--- config.mk ---
export PLATFORM = asap7
export DESIGN_NAME = led_pwm_fader
export DESIGN_NICKNAME = d
export VERILOG_FILES = /design/src/rtl/led_pwm_fader.sv
export SDC_FILE = /design/constraint.sdc
export NUM_CORES = 1
export LEC_CHECK = 0
export BUFFER_PORTS_ARGS = -buffer_cell BUFx2_ASAP7_75t_R
export CAP_MARGIN = 20
export CORE_ASPECT_RATIO = 1.75
export CORE_UTILIZATION = 45
export CORNER = BC
export CTS_CLUSTER_SIZE = 30
export DETAILED_ROUTE_END_ITERATION = 10
export GPL_ROUTABILITY_DRIVEN = 0
export SETUP_SLACK_MARGIN = 2.0
export SLEW_MARGIN = 10
export SYNTH_ARGS = -nofsm -noshare
export SYNTH_HDL_FRONTEND = slang
export SYNTH_SLANG_ARGS = --single-unit
--- constraint.sdc ---
# times in ps, capacitances in fF
create_clock -name sys_clk -period 280 [get_ports sys_clk]
set_clock_uncertainty 15 [all_clocks]
set_input_delay 14 -clock sys_clk [delete_from_list [all_inputs] [get_ports sys_clk]]
set_output_delay 14 -clock sys_clk [all_outputs]
set_load 0.5 [all_outputs]
--- src/rtl/led_pwm_fader.sv ---
// led_pwm_fader: per-channel PWM with a decaying afterglow for the LED chaser.
// A lit channel snaps to full brightness and fades out in fixed steps once it
// goes dark. Bypass mode passes the (registered) pattern straight through.
module led_pwm_fader #(
  parameter int CH         = 6,
  parameter int PWM_BITS   = 8,
  parameter int DECAY_DIV  = 270000,
  parameter int DECAY_STEP = 16
) (
  input  logic          sys_clk,
  input  logic          sys_rst_n,
  input  logic [CH-1:0] pat_in,
  input  logic          fade_en,
  output logic [CH-1:0] led_out,
  output logic          pwm_sync
);

  localparam int                  DIV_W    = $clog2(DECAY_DIV);
  localparam logic [PWM_BITS-1:0] LMAX     = '1;
  localparam logic [PWM_BITS-1:0] STEP     = PWM_BITS'(DECAY_STEP);
  localparam logic [PWM_BITS-1:0] PWM_ONE  = PWM_BITS'(1);
  localparam logic [DIV_W-1:0]    DIV_LAST = DIV_W'(DECAY_DIV - 1);
  localparam logic [DIV_W-1:0]    DIV_ONE  = DIV_W'(1);

  logic [CH-1:0]       pat_q_reg;
  logic [PWM_BITS-1:0] pwm_cnt_reg;
  logic [DIV_W-1:0]    div_cnt_reg;
  logic                decay_tick;
  logic [CH-1:0]       lit;

  // Input stage: the pattern is only ever used through this register.
  always_ff @(posedge sys_clk or negedge sys_rst_n) begin
    if (!sys_rst_n) begin
      pat_q_reg <= '1;
    end else begin
      pat_q_reg <= pat_in;
    end
  end

  // Free-running PWM counter; wraps naturally at LMAX.
  always_ff @(posedge sys_clk or negedge sys_rst_n) begin
    if (!sys_rst_n) begin
      pwm_cnt_reg <= '0;
    end else begin
      pwm_cnt_reg <= pwm_cnt_reg + PWM_ONE;
    end
  end

  // Decay prescaler: counts 0..DECAY_DIV-1, independent of inputs.
  always_ff @(posedge sys_clk or negedge sys_rst_n) begin
    if (!sys_rst_n) begin
      div_cnt_reg <= '0;
    end else if (div_cnt_reg == DIV_LAST) begin
      div_cnt_reg <= '0;
    end else begin
      div_cnt_reg <= div_cnt_reg + DIV_ONE;
    end
  end

  assign decay_tick = (div_cnt_reg == DIV_LAST);

  // Per-channel brightness level and PWM compare.
  for (genvar gi = 0; gi < CH; gi++) begin : g_ch
    logic [PWM_BITS-1:0] lvl_reg;
    logic [PWM_BITS-1:0] lvl_next;

    // Relight beats decay; decay saturates at zero instead of wrapping.
    always_comb begin
      lvl_next = lvl_reg;
      if (!pat_q_reg[gi]) begin
        lvl_next = LMAX;
      end else if (decay_tick) begin
        lvl_next = (lvl_reg > STEP) ? (lvl_reg - STEP) : '0;
      end
    end

    // Level register keeps tracking even while in bypass mode.
    always_ff @(posedge sys_clk or negedge sys_rst_n) begin
      if (!sys_rst_n) begin
        lvl_reg <= '0;
      end else begin
        lvl_reg <= lvl_next;
      end
    end

    // Full level forces solid on so LMAX is a true 100% duty.
    assign lit[gi] = (lvl_reg == LMAX) | (lvl_reg > pwm_cnt_reg);
  end

  // Registered outputs: PWM'd levels or the raw pattern, plus period marker.
  always_ff @(posedge sys_clk or negedge sys_rst_n) begin
    if (!sys_rst_n) begin
      led_out  <= '1;
      pwm_sync <= 1'b0;
    end else begin
      led_out  <= fade_en ? ~lit : pat_q_reg;
      pwm_sync <= (pwm_cnt_reg == LMAX);
    end
  end

endmodule
==> reports/metrics.cfg, run 1 <==
[layout]
utilization_pct=54.9
drive_above_1_share_pct=28.3
final_nets=478
largest_reg_flops=30
antenna_cells=0
fillCellCount=632
syn_to_final_growth_pct=20.9

[timing]
hold_violations=0
finalCriticalPeriod_ps=253
max_slew_margin_pct=73.3
slew_violations=0
setup_viol=0
fmax_ghz=3.95
fin_crit_sh_pct=90.4
finalSetupTns_ps=0
rsz0062_at_grt=no
hold_slack_ps=5.01
setup_ws_ps=27.0
worst_pin_slew_ps=85.6

[synth]
synthTopCellsByArea=DFFASRHQNx1, OR3x1, OAI21x1
synth_top_area_cell=DFFASRHQNx1
synthArstFlopShare_pct=100
syn-cell-area_sq_um=53.4
yosysWarnings=1
ys_types=31
syn-instance-count=347
ys_seq_area_share_pct=49.7
ys.flop_type=DFFASRHQNx1
avgSynthCellArea_sq_um=0.154
synth_top_area_share_pct=49.7
synth_seq_cells=70

[floorplan]
die_x_um=10.2
start_util_pct=45.5
rows=53
die_h_um=16.4
fp.coreArea_sq_um=117
io_pins=16
dieArea_sq_um=168

[cts]
clk_pin_slew_worst_paths_ps=18
cts-root-buf=BUFx4
clk_latency_ps=48
hold_buffers=39
cts-htree-levels=3
cts_tree=built
clock_path_buffers=2
cts_resized=0
cts_setup_buffers=0
cts.sinks=70
cts_made_buffers=9

[route]
drt-initial-drc-count=88
drt-vias-per-instance=6.37
ant_nets=0
drt-pass1-iter-count=3
totalWireLength_um=1010
via_count=3695
wl_per_cell_um=1.74
post-route-drc-count=0

[worst_setup_path]
slowest_delay_ps=51
required_ps=299
cp-startpoint=div_cnt_reg[2]
critPathArrivalTime_ps=272
end_kind=flip-flop
crit_slowest_cell=DFFASRHQNx1
crit_chain=OR5x1 -> OR5x1 -> OR3x2 -> OR4x1 -> XOR2x2
critPathKind=reg2reg
cp_max_fo=7
rr_startpoint=div_cnt_reg[2]
reg2reg_depth=5
rrSetupSlack_ps=27
r2r-end=div_cnt_reg[17]
cp-start-kind=flip-flop
cp_common_cell=OR5x1

[outcome]
outcome=complete, no violations

[hold_path]
hold_path_startpoint=fade_en
min_to=led_out[0]
holdPathStages=4
hp-class=in2reg

[grt]
grtUsageTotal_pct=8.00
grt_pass1_vias=3535
grt_max_degree=23
grt_pass1_wl_um=1680
overflow=0

[power]
max-vdd-ir-drop_uv=2400
p_leak_uw=0.0334
p_per_area_mw_per_mm2=9380
power.total_uw=605

[place]
post-dp-hpwl_um=688
place_ws_ps=30.4
port_buffers=15

[run]
drv_cap=0

-- synthesized netlist by cell type, drive strengths merged, types with 3 or more instances --
cell,number
AO221,4
XOR2,9
AND5,15
OAI21,19
OR3,30
AND4,12
OA22,6
OR2,4
AO21,11
AND3,13
NAND2,3
INV,36
NOR2,20
AO22,8
OA211,6
OR5,3
XNOR2,8
OR4,12
AND2,12
DFFASRHQN,70
BUF,23
OA21,5
AOI21,10
AOI22,3
-- worst max-delay path: cells and delay by family, from the launching register on --
family | cells | cell delay (ps)
xor gates and xnor gates | 1 | 25
DFF | 1 | 51
and+or+nand+nor | 4 | 148
-- cell families (layout without fill, tap and decap cells) --
kind of cell / Yosys count / after routing / share of synthesized area, %
other cells: 1 / 70 / 0.0819
simple gates: 125 / 125 / 22.3
compound gates: 74 / 74 / 16.5
flops: 70 / 70 / 49.7
xor+xnor: 17 / 17 / 5.11
buf+inv: 59 / 117 / 6.12
fa+ha+maj: 1 / 1 / 0.246
-- power breakdown --
group | internal, uW | switching [uW]
Combinational | 15.0 | 24.9
Clock | 141 | 141
Sequential | 281 | 2.62
-- per-layer routing --
metal	vias up	wire length [um]	GRT usage (%)	share of wire (%)
M5	0	25	2.50	2.5
M2	2129	337	15.5	33
M7	-	0	0	0
M3	130	592	18.7	59
M4	20	54	1.73	5.4
M6	0	0	0	0
M1	1416	-	-	-
-- how the worst max path moves through the flow --
| stage | end | slack [ps] | cells after the start |
|---|---|---|---|
| after detailed placement | div_cnt_reg[17] | 30 | 5 |
| final | div_cnt_reg[17] | 27 | 5 |
| after floorplan | div_cnt_reg[17] | 18 | 6 |
| after global placement | div_cnt_reg[17] | 33 | 5 |
| after global routing | div_cnt_reg[17] | 21 | 5 |
| after CTS | div_cnt_reg[17] | 27 | 5 |
-- metrics by stage --
stage	instance area (sq um)	cells
4_1_cts	64.5	580
6_report	64.5	580
3_5_place_dp	59.9	525
5_1_grt	64.5	580
3_3_place_gp	59.9	525
2_1_floorplan	56.4	416
-- cell type report --
type	instances	area (sq um)	area share [%]
sequential	70	26.5	41.1
clock buffer	12	1.50	2.33
clock inverter	4	0.321	0.497
multi-input combinational	217	23.5	36.5
timing repair buffer	65	4.90	7.59
tap	106	3.09	4.79
inverter	36	1.57	2.44
tie	70	3.06	4.74
-- placed cells by master, fill, tap and decap left out, drive strengths merged --
master,count
AND3,13
AO221,4
XOR2,9
INV,40
AO22,8
DFFASRHQN,70
AOI22,3
AO32,1
OAI21,19
MAJ,1
OR5,3
OA22,6
OR4,12
OA21,5
NAND2,3
AND4,12
AND2,12
AO21,11
AND5,15
BUF,77
OA211,6
OR2,4
NAND3,1
XNOR2,8
AOI21,10
NOR2,20
OA222,1
OR3,30
TIEHI,70
(Power assumes the default switching activity.)
==> run 2: changes to the inputs <==
Settings changed: ABC_AREA set to 1.
==> run 2 against run 1 <==
Sequential power grew 5%. Hold slack lost 2.4 ps. Register-to-register slack gained 16 ps. Critical endpoint is now g_ch[0].lvl_reg[4]. Combinational power grew 110%. Largest power group unchanged.
==> reports/metrics.cfg, run 2 <==
[worst_setup_path]
cp-startpoint=div_cnt_reg[0]
required_ps=297  ; -2 ps
rrSetupSlack_ps=43  ; +16 ps
reg2reg_depth=7  ; +2
slowest_delay_ps=54  ; +4 ps
r2r-end=g_ch[0].lvl_reg[4]
critPathKind=reg2reg
critPathArrivalTime_ps=254  ; -18 ps
end_kind=flip-flop
cp_max_fo=8  ; +1
critPathBufInv=2  ; +2
rr_startpoint=div_cnt_reg[0]
critical-path-top-delay-family=simple AND/OR/NAND/NOR gates
crit_slowest_cell=DFFASRHQNx1
crit_chain=NOR2x2 -> NAND2x1 -> NOR3x1 -> INVx1 -> BUFx3 -> OAI21x1 -> OAI21x1
cp_common_cell=OAI21x1
cp-start-kind=flip-flop

[power]
power.switching_uw=202  ; +20%
pwr-share-seq_pct=44.1  ; -2.8 points
combPwrFrac_pct=12.2  ; +5.6 points
power.internal_uw=474  ; +8.4%
clkPwrFrac_pct=43.7  ; -2.8 points
max-vdd-ir-drop_uv=2370  ; -1.3%
switching_share_pct=29.9  ; +2.0 points
p_leak_uw=0.0413  ; +24%
p_per_area_mw_per_mm2=8570  ; -8.5%

[layout]
final_nets=611  ; +28%
post-route-cell-area_sq_um=78.7  ; +22%
syn_to_final_growth_pct=15.9
fillCellCount=840  ; +33%
ff_latch_area_sq_um=26.5  ; unchanged
largest_reg_flops=30  ; unchanged
fin_cells=725  ; +25%
antenna_cells=0  ; unchanged
drive_above_1_share_pct=24.5  ; -3.7 points
multi_input_area_sq_um=36.5  ; +55%
layout_common_cells=DFFASRHQNx1, TIEHIx1, NAND2x1, INVx1, BUFx2

[grt]
grt_pass1_wl_um=2080  ; +23%
grtUsageTotal_pct=7.96  ; -0.032 points
grt_pass1_vias=4291  ; +21%
grt_max_degree=20  ; -13%
overflow=0  ; unchanged

[floorplan]
dieArea_sq_um=206  ; +23%
start_util_pct=46.2  ; +0.74 points
io_pins=16  ; unchanged
die_h_um=18.3  ; +11%
rows=59  ; +11%
fp.coreArea_sq_um=147  ; +25%
die_x_um=11.3  ; +10%

[synth]
ys_seq_area_share_pct=39.0  ; -11 points
ys_types=35  ; +13%
synthTopCellsByCount=DFFASRHQNx1, NAND2x1, INVx1, OAI21x1, NOR2x1
yosysWarnings=1  ; unchanged
synth_top_area_cell=DFFASRHQNx1
yosysMostFrequentCell=DFFASRHQNx1
avgSynthCellArea_sq_um=0.140  ; -8.9%
ys.flop_type=DFFASRHQNx1
synthTopCellsByArea=DFFASRHQNx1, OAI21x1, NAND2x1
syn-cell-area_sq_um=68.0  ; +27%
synth_seq_cells=70  ; unchanged
syn-instance-count=485  ; +40%
synthArstFlopShare_pct=100  ; unchanged
synth_top_area_share_pct=39.0  ; -11 points

[timing]
slew_violations=0  ; unchanged
fin_crit_sh_pct=84.6  ; -5.8 points
setup_viol=0  ; unchanged
setup_ws_ps=43.1  ; +16.1 ps
finalSetupTns_ps=0  ; unchanged
hold_slack_ps=2.56  ; -2.45 ps
finalCriticalPeriod_ps=237  ; -16.1 ps
worst_pin_slew_ps=109  ; +23.4 ps
max_slew_margin_pct=65.9  ; -7.3 points
fmax_ghz=4.22  ; +6.8%
rsz0062_at_grt=no
hold_violations=0  ; unchanged

[hold_path]
hp-class=in2reg
hold_path_startpoint=fade_en
min_to=led_out[4]
holdPathStages=6  ; +2

[place]
place_ws_ps=48.1  ; +17.7 ps
port_buffers=15  ; unchanged
placed_cells=671  ; +28%
post-dp-hpwl_um=926  ; +35%
post_dp_cell_area_sq_um=74.1  ; +24%

[cts]
clk_pin_slew_worst_paths_ps=18  ; about the same
cts_setup_buffers=0  ; unchanged
cts_made_buffers=9  ; unchanged
cts.sinks=70  ; unchanged
cts-htree-levels=3  ; unchanged
cts-root-buf=BUFx4
clock_path_buffers=2  ; unchanged
clk_latency_ps=47  ; about the same
cts_tree=built

[route]
via_count=4337  ; +17%
drt-initial-drc-count=76  ; -14%
drt-vias-per-instance=5.98  ; -6.1%
ant_nets=0  ; unchanged
wl_per_cell_um=1.73  ; -0.34%
totalWireLength_um=1260  ; +25%
post-route-drc-count=0  ; unchanged
drt-pass1-iter-count=4  ; +1

[outcome]
outcome=complete, no violations

[run]
drv_cap=0  ; unchanged

run 2: changes by cell type in the layout (fill, tap and decap cells not counted), sizes merged, moves of 8 or more:
cell | previous run | this run
OA21 | 5 | 13
AND4 | 12 | 4
NOR2 | 20 | 52
AOI21 | 10 | 27
INV | 40 | 65
XOR2 | 9 | 21
OR3 | 30 | 1
AND5 | 15 | 0
OAI21 | 19 | 52
NAND2 | 3 | 70
NAND3 | 1 | 17
run 2: worst max-delay path by stage:
stage	cells past startpoint	endpoint	slack (ps)
floorplan	8	g_ch[3].lvl_reg[6]	72
global placement	7	g_ch[3].lvl_reg[4]	52
detailed placement	7	g_ch[3].lvl_reg[5]	48
CTS	7	g_ch[0].lvl_reg[4]	44
global route	7	g_ch[0].lvl_reg[4]	37
finish	7	g_ch[0].lvl_reg[4]	43
run 2: power by group through the flow:
stage / logic (uW) / clock network, uW / registers [uW]
floorplan: 58.8 / 0 / 300
global placement: 69.8 / 0 / 306
detailed placement: 70.4 / 0 / 306
CTS: 82.2 / 300 / 298
global route: 87.3 / 310 / 298
finish: 82.2 / 295 / 298
run 2: through the flow:
stage,utilization [%],total power (uW)
floorplan,-,359
global placement,50.4,376
detailed placement,50.4,376
CTS,53.5,680
global route,53.5,695
finish,53.5,675
run 2: what timing repair did:
item	CTS	global route
hold buffers	38	0
resized for setup	0	0
endpoints found under the hold margin	39	0
run 2: worst reg2reg max path, stage by stage (launching register included):
cell         delay (ps)
DFFASRHQNx1          54
NOR2x2               20
NAND2x1              29
NOR3x1               19
INVx1                35
BUFx3                30
OAI21x1              11
OAI21x1               7
run 2: final cells by class:
| class | instances | area share [%] |
|---|---|---|
| Multi-Input combinational cell | 329 | 46.4 |
| Sequential cell | 70 | 33.7 |
| Clock buffer | 13 | 2.07 |
| Timing Repair Buffer | 60 | 5.68 |
| Inverter | 62 | 3.57 |
| Clock inverter | 3 | 0.352 |
| Tie cell | 70 | 3.89 |
| Tap cell | 118 | 4.37 |
run 2: logic make-up (layout without fill, tap and decap cells):
logic type             count (synthesis)  after routing  synth area share, %
AO/OA/AOI/OAI                        111            111                 18.7
other                                  1             70               0.0644
XOR/XNOR                              27             27                 6.37
buffers and inverters                 85            138                 7.17
flip-flops                            70             70                 39.0
AND/OR/NAND/NOR                      191            191                 28.6
run 2: metal layers:
| metal | track usage, % | wire [um] |
|---|---|---|
| M4 | 1.53 | 42 |
| M2 | 15.6 | 427 |
| M6 | 0 | 0 |
| M3 | 18.9 | 761 |
| M7 | 0 | 0 |
| M5 | 2.10 | 26 |
==> run 3: changes to the inputs <==
Settings changed: PLACE_DENSITY set to 0.65.
Clock period 280 ps to 190 ps, I/O delays scaled along.
==> run 3 against run 2 <==
Routed wire length increased by 2.8%. Via count increased by 6.2%. Worst setup slack got worse by 43 ps. Total power grew 48%. Cell count grew 7.7%. Clock-buffer cell count is 1 higher. First-iteration DRC count is 17% lower. Flip-flop and latch count unchanged. Hold slack better by 0.80 ps. Combinational power grew 58%.
==> reports/metrics.cfg, run 3 (same netlist as run 2, synthesis figures left out) <==
[hold_path]
hold_path_startpoint=pat_in[4]
min_to=pat_q_reg[4]
hp-class=in2reg
holdPathStages=6  ; unchanged

[power]
clkPwrFrac_pct=43.1  ; -0.6 points
p_per_area_mw_per_mm2=11700  ; +36%
combPwrFrac_pct=13.0  ; +0.8 points
max-vdd-ir-drop_uv=4320  ; +82%
power.internal_uw=708  ; +50%
power.switching_uw=288  ; +43%
p_leak_uw=0.0500  ; +21%
pwr-share-seq_pct=43.8  ; -0.3 points
power.total_uw=996  ; +48%
switching_share_pct=28.9  ; -0.95 points

[worst_setup_path]
rr_startpoint=div_cnt_reg[1]
reg2reg_depth=6  ; -1
r2r-end=div_cnt_reg[15]
cp-start-kind=flip-flop
critPathKind=reg2reg
required_ps=208  ; -90 ps
cp_max_fo=4  ; -4
rrSetupSlack_ps=0.6  ; -43 ps
end_kind=flip-flop
critPathArrivalTime_ps=207  ; -47 ps

[layout]
layout_common_cells=DFFASRHQNx1, TIEHIx1, NAND2x1, INVx1, BUFx2
antenna_cells=0  ; unchanged
final_nets=667  ; +9.2%
fillCellCount=818  ; -2.6%
drive_above_1_share_pct=33.5  ; +8.9 points
multi_input_area_sq_um=37.6  ; +3.1%
largest_reg_flops=30  ; unchanged
fin_cells=781  ; +7.7%
syn_to_final_growth_pct=25.5
ff_latch_area_sq_um=26.5  ; unchanged
post-route-cell-area_sq_um=85.3  ; +8.3%

[timing]
max_slew_margin_pct=74.8  ; +8.8 points
hold_violations=0  ; unchanged
fmax_ghz=5.28  ; +25%
fin_crit_sh_pct=99.7  ; +15 points
finalSetupTns_ps=0  ; unchanged
finalCriticalPeriod_ps=189  ; -47.4 ps
rsz0062_at_grt=yes
setup_viol=0  ; unchanged
slew_violations=0  ; unchanged
hold_slack_ps=3.36  ; +0.801 ps
worst_pin_slew_ps=80.7  ; -28.3 ps

[run]
drv_cap=0  ; unchanged

[cts]
clock_path_buffers=2  ; unchanged
cts.sinks=70  ; unchanged
cts_made_buffers=9  ; unchanged
cts-htree-levels=3  ; unchanged
cts_tree=built
cts-root-buf=BUFx4
clk_pin_slew_worst_paths_ps=19  ; about the same
clk_latency_ps=46  ; about the same

[route]
wl_per_cell_um=1.65  ; -4.6%
drt-pass1-iter-count=3  ; -1
via_count=4606  ; +6.2%
totalWireLength_um=1290  ; +2.8%
post-route-drc-count=0  ; unchanged
drt-initial-drc-count=63  ; -17%
ant_nets=0  ; unchanged
drt-vias-per-instance=5.90  ; -1.4%

[grt]
grt_max_degree=24  ; +20%
grtUsageTotal_pct=8.14  ; +0.18 points
grt_pass1_vias=4609  ; +7.4%
grt_pass1_wl_um=2150  ; +3.5%
overflow=0  ; unchanged

[outcome]
outcome=complete, no violations

[place]
port_buffers=15  ; unchanged
post_dp_cell_area_sq_um=78.6  ; +6.1%
post-dp-hpwl_um=978  ; +5.6%
placed_cells=714  ; +6.4%

[floorplan]
dieArea_sq_um=206  ; unchanged
fp.coreArea_sq_um=147  ; unchanged
start_util_pct=46.2  ; unchanged
die_h_um=18.3  ; unchanged
die_x_um=11.3  ; unchanged
rows=59  ; unchanged
io_pins=16  ; unchanged

==> run 3: power groups by stage <==
stage | sequential, uW | clock [uW] | combinational, uW
floorplan | 443 | 0 | 86.5
global placement | 448 | 0 | 110
detailed placement | 448 | 0 | 111
CTS | 437 | 434 | 130
global route | 437 | 449 | 137
finish | 437 | 430 | 130
==> run 3: worst max path at each step <==
stage	start	to	cells after the start
after floorplan	div_cnt_reg[6]	g_ch[3].lvl_reg[6]	8
after global placement	div_cnt_reg[4]	div_cnt_reg[13]	6
after detailed placement	div_cnt_reg[5]	div_cnt_reg[13]	6
after CTS	div_cnt_reg[1]	div_cnt_reg[13]	6
after global routing	div_cnt_reg[1]	div_cnt_reg[15]	6
final	div_cnt_reg[1]	div_cnt_reg[15]	6
==> run 3: critical path, stage by stage, from the launching register on <==
cell and delay [ps]:
DFFASRHQNx1 50, NOR2x2 19, BUFx6f 17, NAND3x1 21, NOR3x2 17, NAND2x1 11
XOR2x2 25
==> run 3: cell type report <==
type	instances	area share, %
inverters	62	3.35
clock inverters	2	0.171
tie cells	70	3.59
clock buffers	14	2.05
repair buffers	116	11.6
multi-input cells	329	44.1
flip-flops and latches	70	31.1
well taps	118	4.03
==> run 3: per-stage QoR <==
| stage | setup slack [ps] | utilization (%) |
|---|---|---|
| 2_1_floorplan | -18.0 | - |
| 3_3_place_gp | 1.24 | 53.4 |
| 3_5_place_dp | -1.13 | 53.4 |
| 4_1_cts | 0.192 | 57.1 |
| 5_1_grt | -5.87 | 58.0 |
| 6_report | 0.587 | 58.0 |
==> run 3: metal layers <==
metal / share of wire [%] / track usage [%] / routed length [um]
M2: 32 / 15.3 / 412
M7: 0 / 0 / 0
M6: 0 / 0 / 0
M3: 62 / 19.9 / 797
M4: 4.2 / 1.25 / 54
M5: 2.1 / 2.24 / 27
==> run 3: timing repair <==
action | 4_1_cts | 5_1_grt
setup endpoints to repair | 23 | 43
gates cloned | 0 | 1
gates resized for setup | 5 | 10
hold buffers | 40 | 0
pin swaps | 2 | 14
setup buffers | 3 | 7
hold endpoints to repair | 54 | 0
